`config.mk`:
```
export PLATFORM = ihp-sg13g2
export DESIGN_NAME = updn_seg_display
export DESIGN_NICKNAME = d
export VERILOG_FILES = /design/src/rtl/seg_pkg.sv /design/src/rtl/seg7_decode.sv /design/src/rtl/updn_seg_display.sv
export SDC_FILE = /design/constraint.sdc
export NUM_CORES = 1
export LEC_CHECK = 0
export ABC_CLOCK_PERIOD_IN_PS = 900
export BUFFER_PORTS_ARGS = -buffer_cell sg13g2_buf_2
export CAP_MARGIN = 20
export CORE_MARGIN = 18
export CORE_UTILIZATION = 51
export CTS_CLUSTER_DIAMETER = 100
export DETAILED_ROUTE_END_ITERATION = 7
export GPL_TIMING_DRIVEN = 0
export PLACE_DENSITY = 0.81
export RECOVER_POWER = 25
export SETUP_SLACK_MARGIN = 0.3
export SLEW_MARGIN = 0
export SYNTH_ARGS = -nofsm -noshare
export SYNTH_HDL_FRONTEND = slang
export SYNTH_SLANG_ARGS = --single-unit
```
`constraint.sdc`:
```
create_clock -name CLK -period 0.9 [get_ports CLK]
set_input_delay 0.045 -clock CLK [delete_from_list [all_inputs] [get_ports CLK]]
set_output_delay 0.045 -clock CLK [all_outputs]
set_load 0.03 [all_outputs]
```
`src/rtl/seg_pkg.sv`:
```
// -----------------------------------------------------------------------------
// seg_pkg
//   Shared constants for the up/down counter display stage.
//   - SEG_BLANK / SEG_0..SEG_9 : active-high segment patterns {g,f,e,d,c,b,a}
//   - DIG_ONES / DIG_TENS      : one-hot digit enables
//   - Q_MIN / Q_MAX            : counter range end points used for wrap detection
//   - digit_sel_e              : which digit the scan is currently driving
// -----------------------------------------------------------------------------
package seg_pkg;

    localparam logic [6:0] SEG_BLANK = 7'h00;
    localparam logic [6:0] SEG_0     = 7'h3F;
    localparam logic [6:0] SEG_1     = 7'h06;
    localparam logic [6:0] SEG_2     = 7'h5B;
    localparam logic [6:0] SEG_3     = 7'h4F;
    localparam logic [6:0] SEG_4     = 7'h66;
    localparam logic [6:0] SEG_5     = 7'h6D;
    localparam logic [6:0] SEG_6     = 7'h7D;
    localparam logic [6:0] SEG_7     = 7'h07;
    localparam logic [6:0] SEG_8     = 7'h7F;
    localparam logic [6:0] SEG_9     = 7'h6F;

    localparam logic [1:0] DIG_ONES  = 2'b01;
    localparam logic [1:0] DIG_TENS  = 2'b10;

    localparam logic [3:0] Q_MIN     = 4'd0;
    localparam logic [3:0] Q_MAX     = 4'd15;

    typedef enum logic {
        SEL_ONES = 1'b0,
        SEL_TENS = 1'b1
    } digit_sel_e;

endpackage

```
`src/rtl/seg7_decode.sv`:
```
// -----------------------------------------------------------------------------
// seg7_decode
//   Combinational BCD digit to seven-segment decoder.
//   Ports:
//     digit : in  [3:0] digit value; 0-9 decode normally, 10-15 blank
//     seg   : out [6:0] segment pattern {g,f,e,d,c,b,a}, active-high
// -----------------------------------------------------------------------------
module seg7_decode
    import seg_pkg::*;
(
    input  logic [3:0] digit,
    output logic [6:0] seg
);

    always_comb begin
        seg = SEG_BLANK;
        case (digit)
            4'd0:    seg = SEG_0;
            4'd1:    seg = SEG_1;
            4'd2:    seg = SEG_2;
            4'd3:    seg = SEG_3;
            4'd4:    seg = SEG_4;
            4'd5:    seg = SEG_5;
            4'd6:    seg = SEG_6;
            4'd7:    seg = SEG_7;
            4'd8:    seg = SEG_8;
            4'd9:    seg = SEG_9;
            default: seg = SEG_BLANK;
        endcase
    end

endmodule

```
`src/rtl/updn_seg_display.sv`:
```
// -----------------------------------------------------------------------------
// updn_seg_display
//   Display stage for a 4-bit up/down counter. Samples Q every clock, flags
//   wrap-arounds (15->0 counting up, 0->15 counting down), keeps a signed wrap
//   tally modulo 16, and scans Q in decimal onto a two-digit multiplexed
//   seven-segment display (tens digit blanked when zero).
//   Parameters:
//     SCAN_DIV : cycles each digit stays enabled (2..255)
//   Ports:
//     CLK      : in   system clock, rising edge
//     RESET    : in   synchronous active-high reset
//     Q        : in   [3:0] counter value
//     UD       : in   counter direction, 1 = up, 0 = down
//     SEG      : out  [6:0] registered segment drive {g,f,e,d,c,b,a}
//     DIG      : out  [1:0] registered one-hot digit enable ([0]=ones,[1]=tens)
//     WRAP     : out  registered one-cycle wrap pulse
//     WRAP_CNT : out  [3:0] wrap tally, +1 up-wrap, -1 down-wrap, modulo 16
//
//   There are no handshakes: Q/UD are sampled unconditionally every cycle.
// -----------------------------------------------------------------------------
module updn_seg_display
    import seg_pkg::*;
#(
    parameter int unsigned SCAN_DIV = 4
) (
    input  logic       CLK,
    input  logic       RESET,
    input  logic [3:0] Q,
    input  logic       UD,
    output logic [6:0] SEG,
    output logic [1:0] DIG,
    output logic       WRAP,
    output logic [3:0] WRAP_CNT
);

    localparam logic [7:0] PC_LAST = 8'(SCAN_DIV - 1);

    // Direction only matters on the edge that sees the new Q, so the live UD
    // is used and no delayed copy of it is kept.
    logic [3:0]  q_smp_q,    q_smp_d;
    logic        valid_q,    valid_d;
    logic        wrap_q,     wrap_d;
    logic [3:0]  wrap_cnt_q, wrap_cnt_d;
    logic [7:0]  pc_q,       pc_d;
    digit_sel_e  sel_q,      sel_d;
    logic [6:0]  seg_q,      seg_d;
    logic [1:0]  dig_q,      dig_d;

    logic        up_wrap;
    logic        down_wrap;
    logic        tens;
    logic [3:0]  ones;
    logic [3:0]  dec_digit;
    logic [6:0]  dec_seg;

    // valid_q suppresses a false wrap against the reset value of q_smp_q.
    assign up_wrap   = valid_q && (q_smp_q == Q_MAX) && (Q == Q_MIN) &&  UD;
    assign down_wrap = valid_q && (q_smp_q == Q_MIN) && (Q == Q_MAX) && !UD;

    // Q is at most 15, so the tens digit is a single bit.
    assign tens      = (q_smp_q >= 4'd10);
    assign ones      = q_smp_q - (tens ? 4'd10 : 4'd0);
    assign dec_digit = (sel_q == SEL_TENS) ? {3'b000, tens} : ones;

    seg7_decode u_decode (
        .digit (dec_digit),
        .seg   (dec_seg)
    );

    always_comb begin
        q_smp_d    = Q;
        valid_d    = 1'b1;
        wrap_d     = up_wrap || down_wrap;
        wrap_cnt_d = wrap_cnt_q;
        if (up_wrap) begin
            wrap_cnt_d = wrap_cnt_q + 4'd1;
        end else if (down_wrap) begin
            wrap_cnt_d = wrap_cnt_q - 4'd1;
        end

        pc_d  = pc_q + 8'd1;
        sel_d = sel_q;
        if (pc_q == PC_LAST) begin
            pc_d  = 8'd0;
            sel_d = (sel_q == SEL_ONES) ? SEL_TENS : SEL_ONES;
        end

        if (sel_q == SEL_TENS) begin
            dig_d = DIG_TENS;
            seg_d = tens ? dec_seg : SEG_BLANK;  // leading-zero blanking
        end else begin
            dig_d = DIG_ONES;
            seg_d = dec_seg;
        end
    end

    always_ff @(posedge CLK) begin
        if (RESET) begin
            q_smp_q    <= 4'd0;
            valid_q    <= 1'b0;
            wrap_q     <= 1'b0;
            wrap_cnt_q <= 4'd0;
            pc_q       <= 8'd0;
            sel_q      <= SEL_ONES;
            seg_q      <= SEG_BLANK;
            dig_q      <= DIG_ONES;
        end else begin
            q_smp_q    <= q_smp_d;
            valid_q    <= valid_d;
            wrap_q     <= wrap_d;
            wrap_cnt_q <= wrap_cnt_d;
            pc_q       <= pc_d;
            sel_q      <= sel_d;
            seg_q      <= seg_d;
            dig_q      <= dig_d;
        end
    end

    assign SEG      = seg_q;
    assign DIG      = dig_q;
    assign WRAP     = wrap_q;
    assign WRAP_CNT = wrap_cnt_q;

endmodule

```
`ihp-sg13g2_excerpts/config.mk`:
```
# Some lines of ihp-sg13g2/config.mk
# The design's config.mk overrides what is set with ?=.
export DONT_USE_CELLS += \
sg13g2_lgcp_1 \
sg13g2_sighold \
sg13g2_slgcp_1 \
sg13g2_dfrbp_2
export MIN_ROUTING_LAYER    ?= Metal2
export MAX_ROUTING_LAYER    ?= Metal5
```
`ihp-sg13g2_excerpts/tech.lef`:
```
# Some lines of ihp-sg13g2/lef/sg13g2_tech.lef
LAYER Metal1
  TYPE ROUTING ;
  DIRECTION HORIZONTAL ;
  PITCH 0.42 ;
  WIDTH 0.16 ;
END Metal1
LAYER Metal2
  TYPE ROUTING ;
  DIRECTION VERTICAL ;
  PITCH 0.48 ;
  WIDTH 0.20 ;
END Metal2
LAYER Metal3
  TYPE ROUTING ;
  DIRECTION HORIZONTAL ;
  PITCH 0.42 ;
  WIDTH 0.20 ;
END Metal3
LAYER Metal4
  TYPE ROUTING ;
  DIRECTION VERTICAL ;
  PITCH 0.48 ;
  WIDTH 0.20 ;
END Metal4
LAYER Metal5
  TYPE ROUTING ;
  DIRECTION HORIZONTAL ;
  PITCH 0.42 ;
  WIDTH 0.20 ;
END Metal5
# Some lines of ihp-sg13g2/lef/sg13g2_stdcell.lef
SITE CoreSite
  CLASS CORE ;
  SIZE 0.48 BY 3.78 ;
END CoreSite
```
`ihp-sg13g2_excerpts/setRC.tcl`:
```
# Some lines of ihp-sg13g2/setRC.tcl
# kohm/um and pF/um, for estimates until the routed wires are extracted.
set_layer_rc -layer Metal2 -resistance 2.53519E-03 -capacitance 1.69121E-04
set_layer_rc -layer Metal3 -resistance 1.54329E-03 -capacitance 1.82832E-04
set_layer_rc -layer Metal4 -resistance 6.31424E-04 -capacitance 1.66454E-04
set_layer_rc -layer Metal5 -resistance 6.84051E-04 -capacitance 8.57431E-05
set_wire_rc -signal -resistance 2.07259E-03 -capacitance 1.73072E-04
set_wire_rc -clock -resistance 2.48603E-03 -capacitance 1.44812E-04
```
`ihp-sg13g2_excerpts/cells.lib`:
```
/* An excerpt, not the whole library; the values are those that the flow read. It holds, for a
   selection of cell families, the type with the most total area after synthesis. Some cells of the
   worst setup path after synthesis are included. Some of that path's arcs have their delay table,
   with only the index points near the path's slews and loads. Where several tables fit an arc's
   edges, the slowest sets its delay; tables that set no delay on this path are left out. The other
   tables are samples, cut to their first index points. Other cells, attributes and tables are
   omitted. */
/* ihp-sg13g2/lib/sg13g2_stdcell_typ_1p20V_25C.lib */
library (sg13g2_stdcell_typ_1p20V_25C) {
  delay_model : table_lookup;
  capacitive_load_unit (1,pf);
  leakage_power_unit : "1pW";
  time_unit : "1ns";
  voltage_unit : "1V";
  input_threshold_pct_fall : 50;
  input_threshold_pct_rise : 50;
  nom_temperature : 25;
  nom_voltage : 1.2;
  output_threshold_pct_fall : 50;
  output_threshold_pct_rise : 50;
  slew_lower_threshold_pct_fall : 20;
  slew_lower_threshold_pct_rise : 20;
  slew_upper_threshold_pct_fall : 80;
  slew_upper_threshold_pct_rise : 80;
  operating_conditions (sg13g2_stdcell_typ_1p20V_25C) {
    process : 1;
    temperature : 25;
    voltage : 1.2;
  }
  power_lut_template (POWER_7x7ds1) {
    variable_1 : input_transition_time;
    variable_2 : total_output_net_capacitance;
  }
  lu_table_template (TIMING_DELAY_7x7ds1) {
    variable_1 : input_net_transition;
    variable_2 : total_output_net_capacitance;
  }
  power_lut_template (passive_POWER_7x1ds1) {
    variable_1 : input_transition_time;
  }
  cell (sg13g2_a21o_1) {
    area : 12.7008;
    pin (X) {
      direction : "output";
      function : "((A1*A2)+B1)";
      timing () {
        related_pin : "A1";
        timing_sense : positive_unate;
        timing_type : combinational;
        when : "!B1";
        cell_rise (TIMING_DELAY_7x7ds1) {
          index_1 ("0.174, 0.3294");
          index_2 ("0.001, 0.0234");
          values ( \
            "0.142067, 0.214006", \
            "0.179515, 0.252822" \
          );
        }
      }
    }
    pin (A1) {
      direction : "input";
      capacitance : 0.00271758;
    }
    pin (A2) {
      direction : "input";
      capacitance : 0.00280734;
    }
    pin (B1) {
      direction : "input";
      capacitance : 0.00263163;
    }
  }
  cell (sg13g2_buf_8) {
    area : 23.5872;
    pin (X) {
      direction : "output";
      function : "A";
      timing () {
        related_pin : "A";
        timing_sense : positive_unate;
        timing_type : combinational;
        cell_rise (TIMING_DELAY_7x7ds1) {
          index_1 ("0.0186, 0.0966");
          index_2 ("0.001, 0.1872");
          values ( \
            "0.0558704, 0.128711", \
            "0.0936785, 0.167695" \
          );
        }
      }
    }
    pin (A) {
      direction : "input";
      capacitance : 0.00856578;
    }
  }
  cell (sg13g2_dfrbpq_1) {
    area : 48.9888;
    cell_leakage_power : 510.516;
    pin (Q) {
      direction : "output";
      function : "IQ";
      timing () {
        related_pin : "CLK";
        timing_sense : non_unate;
        timing_type : rising_edge;
        cell_rise (TIMING_DELAY_7x7ds1) {
          index_1 ("0.0186, 0.0966");
          index_2 ("0.001, 0.0234, 0.039");
          values ( \
            "0.156312, 0.221556, 0.264872", \
            "0.193883, 0.259702, 0.303134" \
          );
        }
      }
    }
    pin (CLK) {
      direction : "input";
      capacitance : 0.00276968;
      internal_power () {
        rise_power (passive_POWER_7x1ds1) {
          index_1 ("0.0186, 0.0966");
          values ( \
            "0.0110468, 0.0106605" \
          );
        }
      }
    }
    pin (D) {
      direction : "input";
      capacitance : 0.00141962;
    }
    pin (RESET_B) {
      direction : "input";
      capacitance : 0.00508666;
    }
    ff (IQ,IQN) {
      clear : "RESET_B'";
      clocked_on : "CLK";
      next_state : "D";
    }
  }
  cell (sg13g2_nand2_2) {
    area : 10.8864;
    pin (Y) {
      direction : "output";
      function : "!(A*B)";
      timing () {
        related_pin : "B";
        timing_sense : negative_unate;
        timing_type : combinational;
        cell_fall (TIMING_DELAY_7x7ds1) {
          index_1 ("0.0186, 0.0966, 0.174");
          index_2 ("0.001, 0.0468");
          values ( \
            "0.0335398, 0.133185", \
            "0.0573555, 0.170153", \
            "0.0707263, 0.201703" \
          );
        }
      }
    }
    pin (A) {
      direction : "input";
      capacitance : 0.00559162;
    }
    pin (B) {
      direction : "input";
      capacitance : 0.00571313;
    }
  }
  cell (sg13g2_nor2_1) {
    area : 7.2576;
    cell_leakage_power : 82.9235;
    pin (Y) {
      direction : "output";
      function : "!(A+B)";
      internal_power () {
        related_pin : "B";
        rise_power (POWER_7x7ds1) {
          index_1 ("0.0186, 0.0966");
          index_2 ("0.001, 0.0234, 0.039");
          values ( \
            "0.00214703, 0.00254861, 0.00255102", \
            "0.00206685, 0.00230515, 0.00233929" \
          );
        }
      }
    }
    pin (A) {
      direction : "input";
      capacitance : 0.00304068;
    }
    pin (B) {
      direction : "input";
      capacitance : 0.00291906;
    }
  }
  cell (sg13g2_nor4_2) {
    area : 21.7728;
    pin (Y) {
      direction : "output";
      function : "!(A+B+C+D)";
      timing () {
        related_pin : "C";
        timing_sense : negative_unate;
        timing_type : combinational;
        cell_rise (TIMING_DELAY_7x7ds1) {
          index_1 ("0.0186, 0.0966");
          index_2 ("0.001, 0.0468");
          values ( \
            "0.0914896, 0.366506", \
            "0.115165, 0.392629" \
          );
        }
      }
    }
    pin (A) {
      direction : "input";
      capacitance : 0.00575888;
    }
    pin (B) {
      direction : "input";
      capacitance : 0.00571716;
    }
    pin (C) {
      direction : "input";
      capacitance : 0.00567206;
    }
    pin (D) {
      direction : "input";
      capacitance : 0.00553397;
    }
  }
  cell (sg13g2_xor2_1) {
    area : 14.5152;
    cell_leakage_power : 184.817;
    pin (X) {
      direction : "output";
      function : "(A^B)";
    }
    pin (A) {
      direction : "input";
      capacitance : 0.00574527;
    }
    pin (B) {
      direction : "input";
      capacitance : 0.00513561;
    }
  }
}
```
After elaboration in Yosys (flattened, before gate mapping)
Memories as Yosys holds them, arrays and structs flattened.
Cells that the tools add are included.
Widths: inputs -> output; s select.
- output and inout port bits: 14
- input port bits: 7
- bits in read-only memories: 112
- memories kept: 1
- register bits: 28
- reduce and logical (&&, ||, !) cells: 12
- equal/unequal tests: 3
- mux-type cells: 9
- $add $sub $neg: 4
- $lt $le $gt $ge: 1
- memory list (name ; words ; bits a word ; read ports ; clocked after memory_dff ; write ports ; RTL line ; text):
    (name not given) ; 16 ; 7 ; 1 ; 0 ; 0 ; seg7_decode.sv:17 ; case (digit)
- operator list (cell ; count):
    $mux 4 ; 4
    $mux 7 ; 2
    $add 8x1->8 const B ; 1
    $eq 4x4->1 const B ; 2
    $eq 8x2->1 const B ; 1
    $logic_not 4->1 ; 2
    $logic_and 1x1->1 ; 6
    $add 4x1->4 const B ; 1
    $ge 4x4->1 const B ; 1
    $sub 4x1->4 const B ; 1
    $sub 4x4->4 ; 1
    $mux 1 ; 2
    $mux 2 ; 1
    $reduce_bool 2->1 ; 1
    $reduce_or 2->1 ; 1
    $logic_not 1->1 ; 1
    $logic_or 1x1->1 ; 1

Longest topological paths before layout
An unclocked memory read counts as a cell.
- depth in word-level cells: 7
- gate-level depth with buffers: 5

By module
A second synthesis with hierarchy kept.
- cells, all modules: 146
- area, all modules: 2507.5 um^2
- modules (own cells, without submodules) (module ; sequential area each (um^2) ; times used ; area an instance (um^2) ; cells an instance):
    updn_seg_display ; 1371.7 ; 1 ; 2262.6 ; 122
    seg7_decode ; 0.0 ; 1 ; 244.9 ; 24

Worst setup path after synthesis
Ideal clock, no wire load.
- kind: register -> register
- start: register q_smp_q[3]
- end: register wrap_cnt_q[0] (netlist: WRAP_CNT[0])
- required time: 0.778 ns
- data arrival time: 0.821 ns
- slack: -0.043 ns
- setup time: 0.122 ns
- stages on the path, launching flop included: 6
- path through: dfrbpq_1 -> buf_8 -> nand2_2 -> nor4_2 -> a21o_1 -> mux2_1
- cells in the longest elaborated chain, start to end: 5
- elaborated cells between the ends (all ways): 10
- classes of those cells: eq/ne (1); mux (1); reduce/logical (8)
- RTL lines (what ; RTL line ; text):
    start, declared ; updn_seg_display.sv:40 ; logic [3:0] q_smp_q, q_smp_d;
    start signal, assigned ; updn_seg_display.sv:108 ; q_smp_q <= q_smp_d;
    $eq 4x4->1 / $logic_not 4->1 (equally long branches) ; updn_seg_display.sv:57, updn_seg_display.sv:58 ;
    $logic_and 1x1->1 (on tied branches) (3 in a row) ; updn_seg_display.sv:57, updn_seg_display.sv:58 ;
    $mux 4 / $reduce_bool 2->1 (equally long branches) ; - ;
    end signal, assigned ; updn_seg_display.sv:111 ; wrap_cnt_q <= wrap_cnt_d;
    end, declared ; updn_seg_display.sv:43 ; logic [3:0] wrap_cnt_q, wrap_cnt_d;
Several ways; a longest one is shown, not always the timed one.
A chain may end at the register's enable or synchronous reset.

Final worst setup path
- start: register q_smp_q[2]
- end: register seg_q[2] (netlist: SEG[2])
- cells in the longest elaborated chain, start to end: 7
- RTL lines (what ; RTL line ; text):
    $ge 4x4->1 ; updn_seg_display.sv:61 ; assign tens = (q_smp_q >= 4'd10);
    $mux 4 ; updn_seg_display.sv:62 ; assign ones = q_smp_q - (tens ? 4'd10 : 4'd0);
    $sub 4x4->4 ; updn_seg_display.sv:62 ;
    $mux 4 ; updn_seg_display.sv:63 ; assign dec_digit = (sel_q == SEL_TENS) ? {3'b000, tens} : ones;
    $mem_v2 16x7 ; - ;
    $mux 7 ; updn_seg_display.sv:90 ; seg_d = tens ? dec_seg : SEG_BLANK;
    $mux 7 (*) ; updn_seg_display.sv:88 ; if (sel_q == SEL_TENS) begin
    end signal, assigned ; updn_seg_display.sv:114 ; seg_q <= seg_d;
    end, declared ; updn_seg_display.sv:46 ; logic [6:0] seg_q, seg_d;
Every way passes the cells marked *; elsewhere a longest branch is shown, timed or not.

Cells and area after synthesis, for the excerpt's cell types
- cells by type (cell ; count ; total area (um^2)):
    dfrbpq_1 ; 28 ; 1371.7
    nor2_1 ; 17 ; 123.4
    xor2_1 ; 7 ; 101.6
    a21o_1 ; 4 ; 50.8
    buf_8 ; 2 ; 47.2
    nor4_2 ; 2 ; 43.5
    nand2_2 ; 1 ; 10.9
    other types (23) ; 74 ; 772.9
    all cells ; 135 ; 2522.0

Slew, load and delay along the worst setup path after synthesis
Ideal clock, no wire load.
- kind: register -> register
- clock arrival at the launching flip-flop: 0.0000 ns
- arc by arc (cell ; arc ; transitions ; input slew (ns) ; fanout ; load (pF) ; cell delay (ns)):
    dfrbpq_1 ; CLK to Q ; rise to rise ; 0.0000 ; 1 ; 0.0087 ; 0.1698
    buf_8 ; A to X ; rise to rise ; 0.0467 ; 9 ; 0.0326 ; 0.0820
    nand2_2 ; B to Y ; rise to fall ; 0.0308 ; 4 ; 0.0144 ; 0.0670
    nor4_2 ; C to Y ; fall to rise ; 0.0560 ; 5 ; 0.0144 ; 0.1836
    a21o_1 ; A1 to X ; rise to rise ; 0.1829 ; 2 ; 0.0077 ; 0.1657
    mux2_1 ; S to X ; rise to fall ; 0.0500 ; 1 ; 0.0014 ; 0.1533
- data arrival time: 0.8214 ns
- required time: 0.7781 ns
- slack: -0.0433 ns

==> results.json <==
{
  "outcome": "finished with violations",
  "violations": "negative setup slack",
  "ys_ff_latch": 28,
  "avgSynthCellArea_sq_um": 18.7,
  "fin_hold_ws_ns": 0.0281,
  "grt_max_degree": 9,
  "hold_viol": 0,
  "htree_num_levels": 2,
  "regArea_sq_mm": 0.00140,
  "drc": 0,
  "min_path_type": "input pin to flop",
  "ys_seq_area_share_pct": 54.4,
  "power_frac_seq_pct": 68.2,
  "overflow": 0,
  "die_area_sq_mm": 0.0113,
  "routedWlPerCell_um": 26.5,
  "vdd_drop_max_mv": 3.76,
  "switchingPower_uw": 447,
  "critPathArrivalTime_ns": 1.29,
  "top_usage_layer": "Metal2",
  "clock_latency_ns": 0.19,
  "p_leak_nw": 102,
  "placed_cells": 188,
  "period_share_pct": 137,
  "fin_setup_tns_ns": -2.31,
  "dr_wl_metal4_um": 376,
  "area_delta_synth_final_pct": 45.3,
  "vias": 1371,
  "max_clock_freq_mhz": 809,
  "power_frac_clock_pct": 18.8,
  "tap_cells": 0,
  "grt_pass1_vias": 1177,
  "fanout_violations": 0,
  "nets": 233,
  "syn_inst": 135,
  "pre_cts_ws_ns": -0.318,
  "place.gp.congestion": 0.476,
  "crit_fanout": 5,
  "grtUsageTotal_pct": 6.32,
  "start_kind": "flop",
  "floorplan.rows": 18,
  "intPower_mw": 2.13,
  "drive_gt1_share_pct": 29.6,
  "final_cells": 226,
  "cp-end-kind": "flop",
  "setup_violations": 12,
  "multi_input_area_sq_mm": 0.00107,
  "wl_metal3_um": 2180,
  "ios": 21,
  "cts_tree": "done",
  "diodes": 0,
  "synth_largest_area_cell": "dfrbpq_1",
  "drt_iter0_markers": 111,
  "cts_buffers": 5,
  "grtUsagemetal2_pct": 18.2,
  "via_per_inst": 6.07,
  "use_metal4_pct": 0,
  "power_density_mw_per_mm2": 703,
  "initial_core_util_pct": 52.9,
  "fp.dieH_um": 106,
  "wirelength_um": 5990,
  "drt-metal2-wl_um": 3390,
  "synth_top_area_share_pct": 54.4,
  "use_metal3_pct": 8.31,
  "clock-sinks": 28,
  "netlist_area_sq_mm": 0.00252,
  "die_x_um": 106,
  "antenna_found_initial": 0,
  "yosysWarnings": 1,
  "pwr-share-comb_pct": 13.0,
  "fin_crit_ns": 1.24,
  "hpwl_um": 3250,
  "report.power.total_mw": 2.58,
  "cap_viol_max_count": 0,
  "stdcell_area_sq_mm": 0.00367,
  "synthTopCellsByArea": "dfrbpq_1, nor2_1, xor2_1, mux2_1, nand2_1",
  "worst_slew_pin_slew_ns": 0.193,
  "ant_nets": 0,
  "cts_root_buffer": "buf_4",
  "synth_ff_type": "dfrbpq_1",
  "placed_area_sq_mm": 0.00297,
  "fin_util_pct": 76.9,
  "fillerInstances": 190,
  "cts_buffer_depth": 2,
  "ctsHoldBuffers": 0,
  "dr.pass1.iters": 4,
  "core_area_sq_mm": 0.00477,
  "skew_ns": 0.00271,
  "worstSetupPathType": "flop to flop",
  "synth_cell_types": 30,
  "swShare_pct": 17.3,
  "grt_first_pass_wirelength_um": 7600,
  "portBuffers": 20,
  "crit_required_ns": 0.96,
  "slew_viol_final": 0,
  "reg2reg_slack_ns": -0.34,
  "clkTransAtPathRegs_ns": 0.05,
  "rsz0062_at_grt": "true",
  "slew_headroom_pct": 92.3,
  "setup_slack_ns": -0.336
}
[power groups by stage]
stage	clock, mW	combinational (mW)	sequential, mW
3_5_place_dp	0	0.213	1.78
4_1_cts	0.504	0.275	1.76
2_1_floorplan	0	0.113	1.81
3_3_place_gp	0	0.200	1.78
6_report	0.485	0.334	1.76
5_1_grt	0.552	0.353	1.76
[registers in the layout, indices dropped and copies added, names as in the netlist]
| register | count |
|---|---|
| pc_q | 8 |
| SEG | 7 |
| WRAP_CNT | 4 |
| q_smp_q | 4 |
| DIG | 2 |
| WRAP | 1 |
| sel_q | 1 |
| valid_q | 1 |
[synthesized netlist by cell type, types with 3 or more instances]
| library cell | count |
|---|---|
| a21o_1 | 4 |
| nand4_1 | 5 |
| xnor2_1 | 3 |
| nor2b_1 | 6 |
| nand3_1 | 5 |
| mux2_1 | 4 |
| nor3_1 | 3 |
| nand2b_1 | 4 |
| inv_1 | 6 |
| a221oi_1 | 3 |
| nor4_1 | 3 |
| and2_1 | 3 |
| nand2_1 | 8 |
| or4_1 | 4 |
| dfrbpq_1 | 28 |
| nor2_1 | 17 |
| xor2_1 | 7 |
[timing repair]
item	in CTS	in global routing
pin swaps	16	19
setup buffers	18	13
endpoints found under the setup margin	25	26
resized for setup	30	22
[cell type report]
| class | count | share of cell area (%) |
|---|---|---|
| sequential | 28 | 38.1 |
| multi-input combinational | 94 | 29.3 |
| timing repair buffer | 57 | 21.0 |
| tie | 28 | 5.54 |
| buffer | 6 | 2.72 |
| clock buffer | 7 | 2.38 |
| inverter | 6 | 0.941 |
[critical path: stages, from the launching register on]
cell	delay (ns)
dfrbpq_2	0.19
buf_8	0.07
buf_16	0.06
buf_1	0.10
nand2_2	0.09
buf_1	0.08
buf_2	0.09
nor3_1	0.17
a21o_1	0.15
a221oi_1	0.08
[routing by layer]
layer   vias up  share of wire (%)
Metal5        -               0.60
Metal4        3                6.3
Metal3       90                 36
Metal2      633                 57
Metal1      645                  -
[logic make-up after synthesis]
kind of cell	Yosys count	share of synthesized area, %
multiplexers	4	2.88
flip-flops	28	54.4
other	1	0.288
XOR/XNOR	10	5.76
AO/OA/AOI/OAI	12	5.61
buffers and inverters	12	4.89
AND/OR/NAND/NOR	68	26.2
[cell usage in the layout, fill, tap and decap left out, types with 3 or more instances in the layout]
cell type	Yosys	routed
a21o_1	4	4
and2_1	3	3
nor2b_1	6	6
nor2_2	0	4
mux2_1	4	4
dfrbpq_2	0	13
buf_8	2	8
buf_4	2	8
nor4_2	2	4
nand4_1	5	5
buf_2	0	18
nand2b_1	4	4
nand2_1	8	5
inv_1	6	5
a221oi_1	3	3
buf_16	0	6
dfrbpq_1	28	15
buf_1	2	30
xnor2_1	3	3
or4_1	4	4
nand2_2	1	4
tiehi	1	28
nor2_1	17	13
xor2_1	7	7
nand3_1	5	5
[final timing paths]
kind,start,end,cells after the start
max,q_smp_q[2],SEG[2],9
min,Q[1],q_smp_q[1],2
max reg2reg,q_smp_q[2],SEG[2],9
min reg2reg,pc_q[0],pc_q[0],2
(Power assumes the default switching activity.)
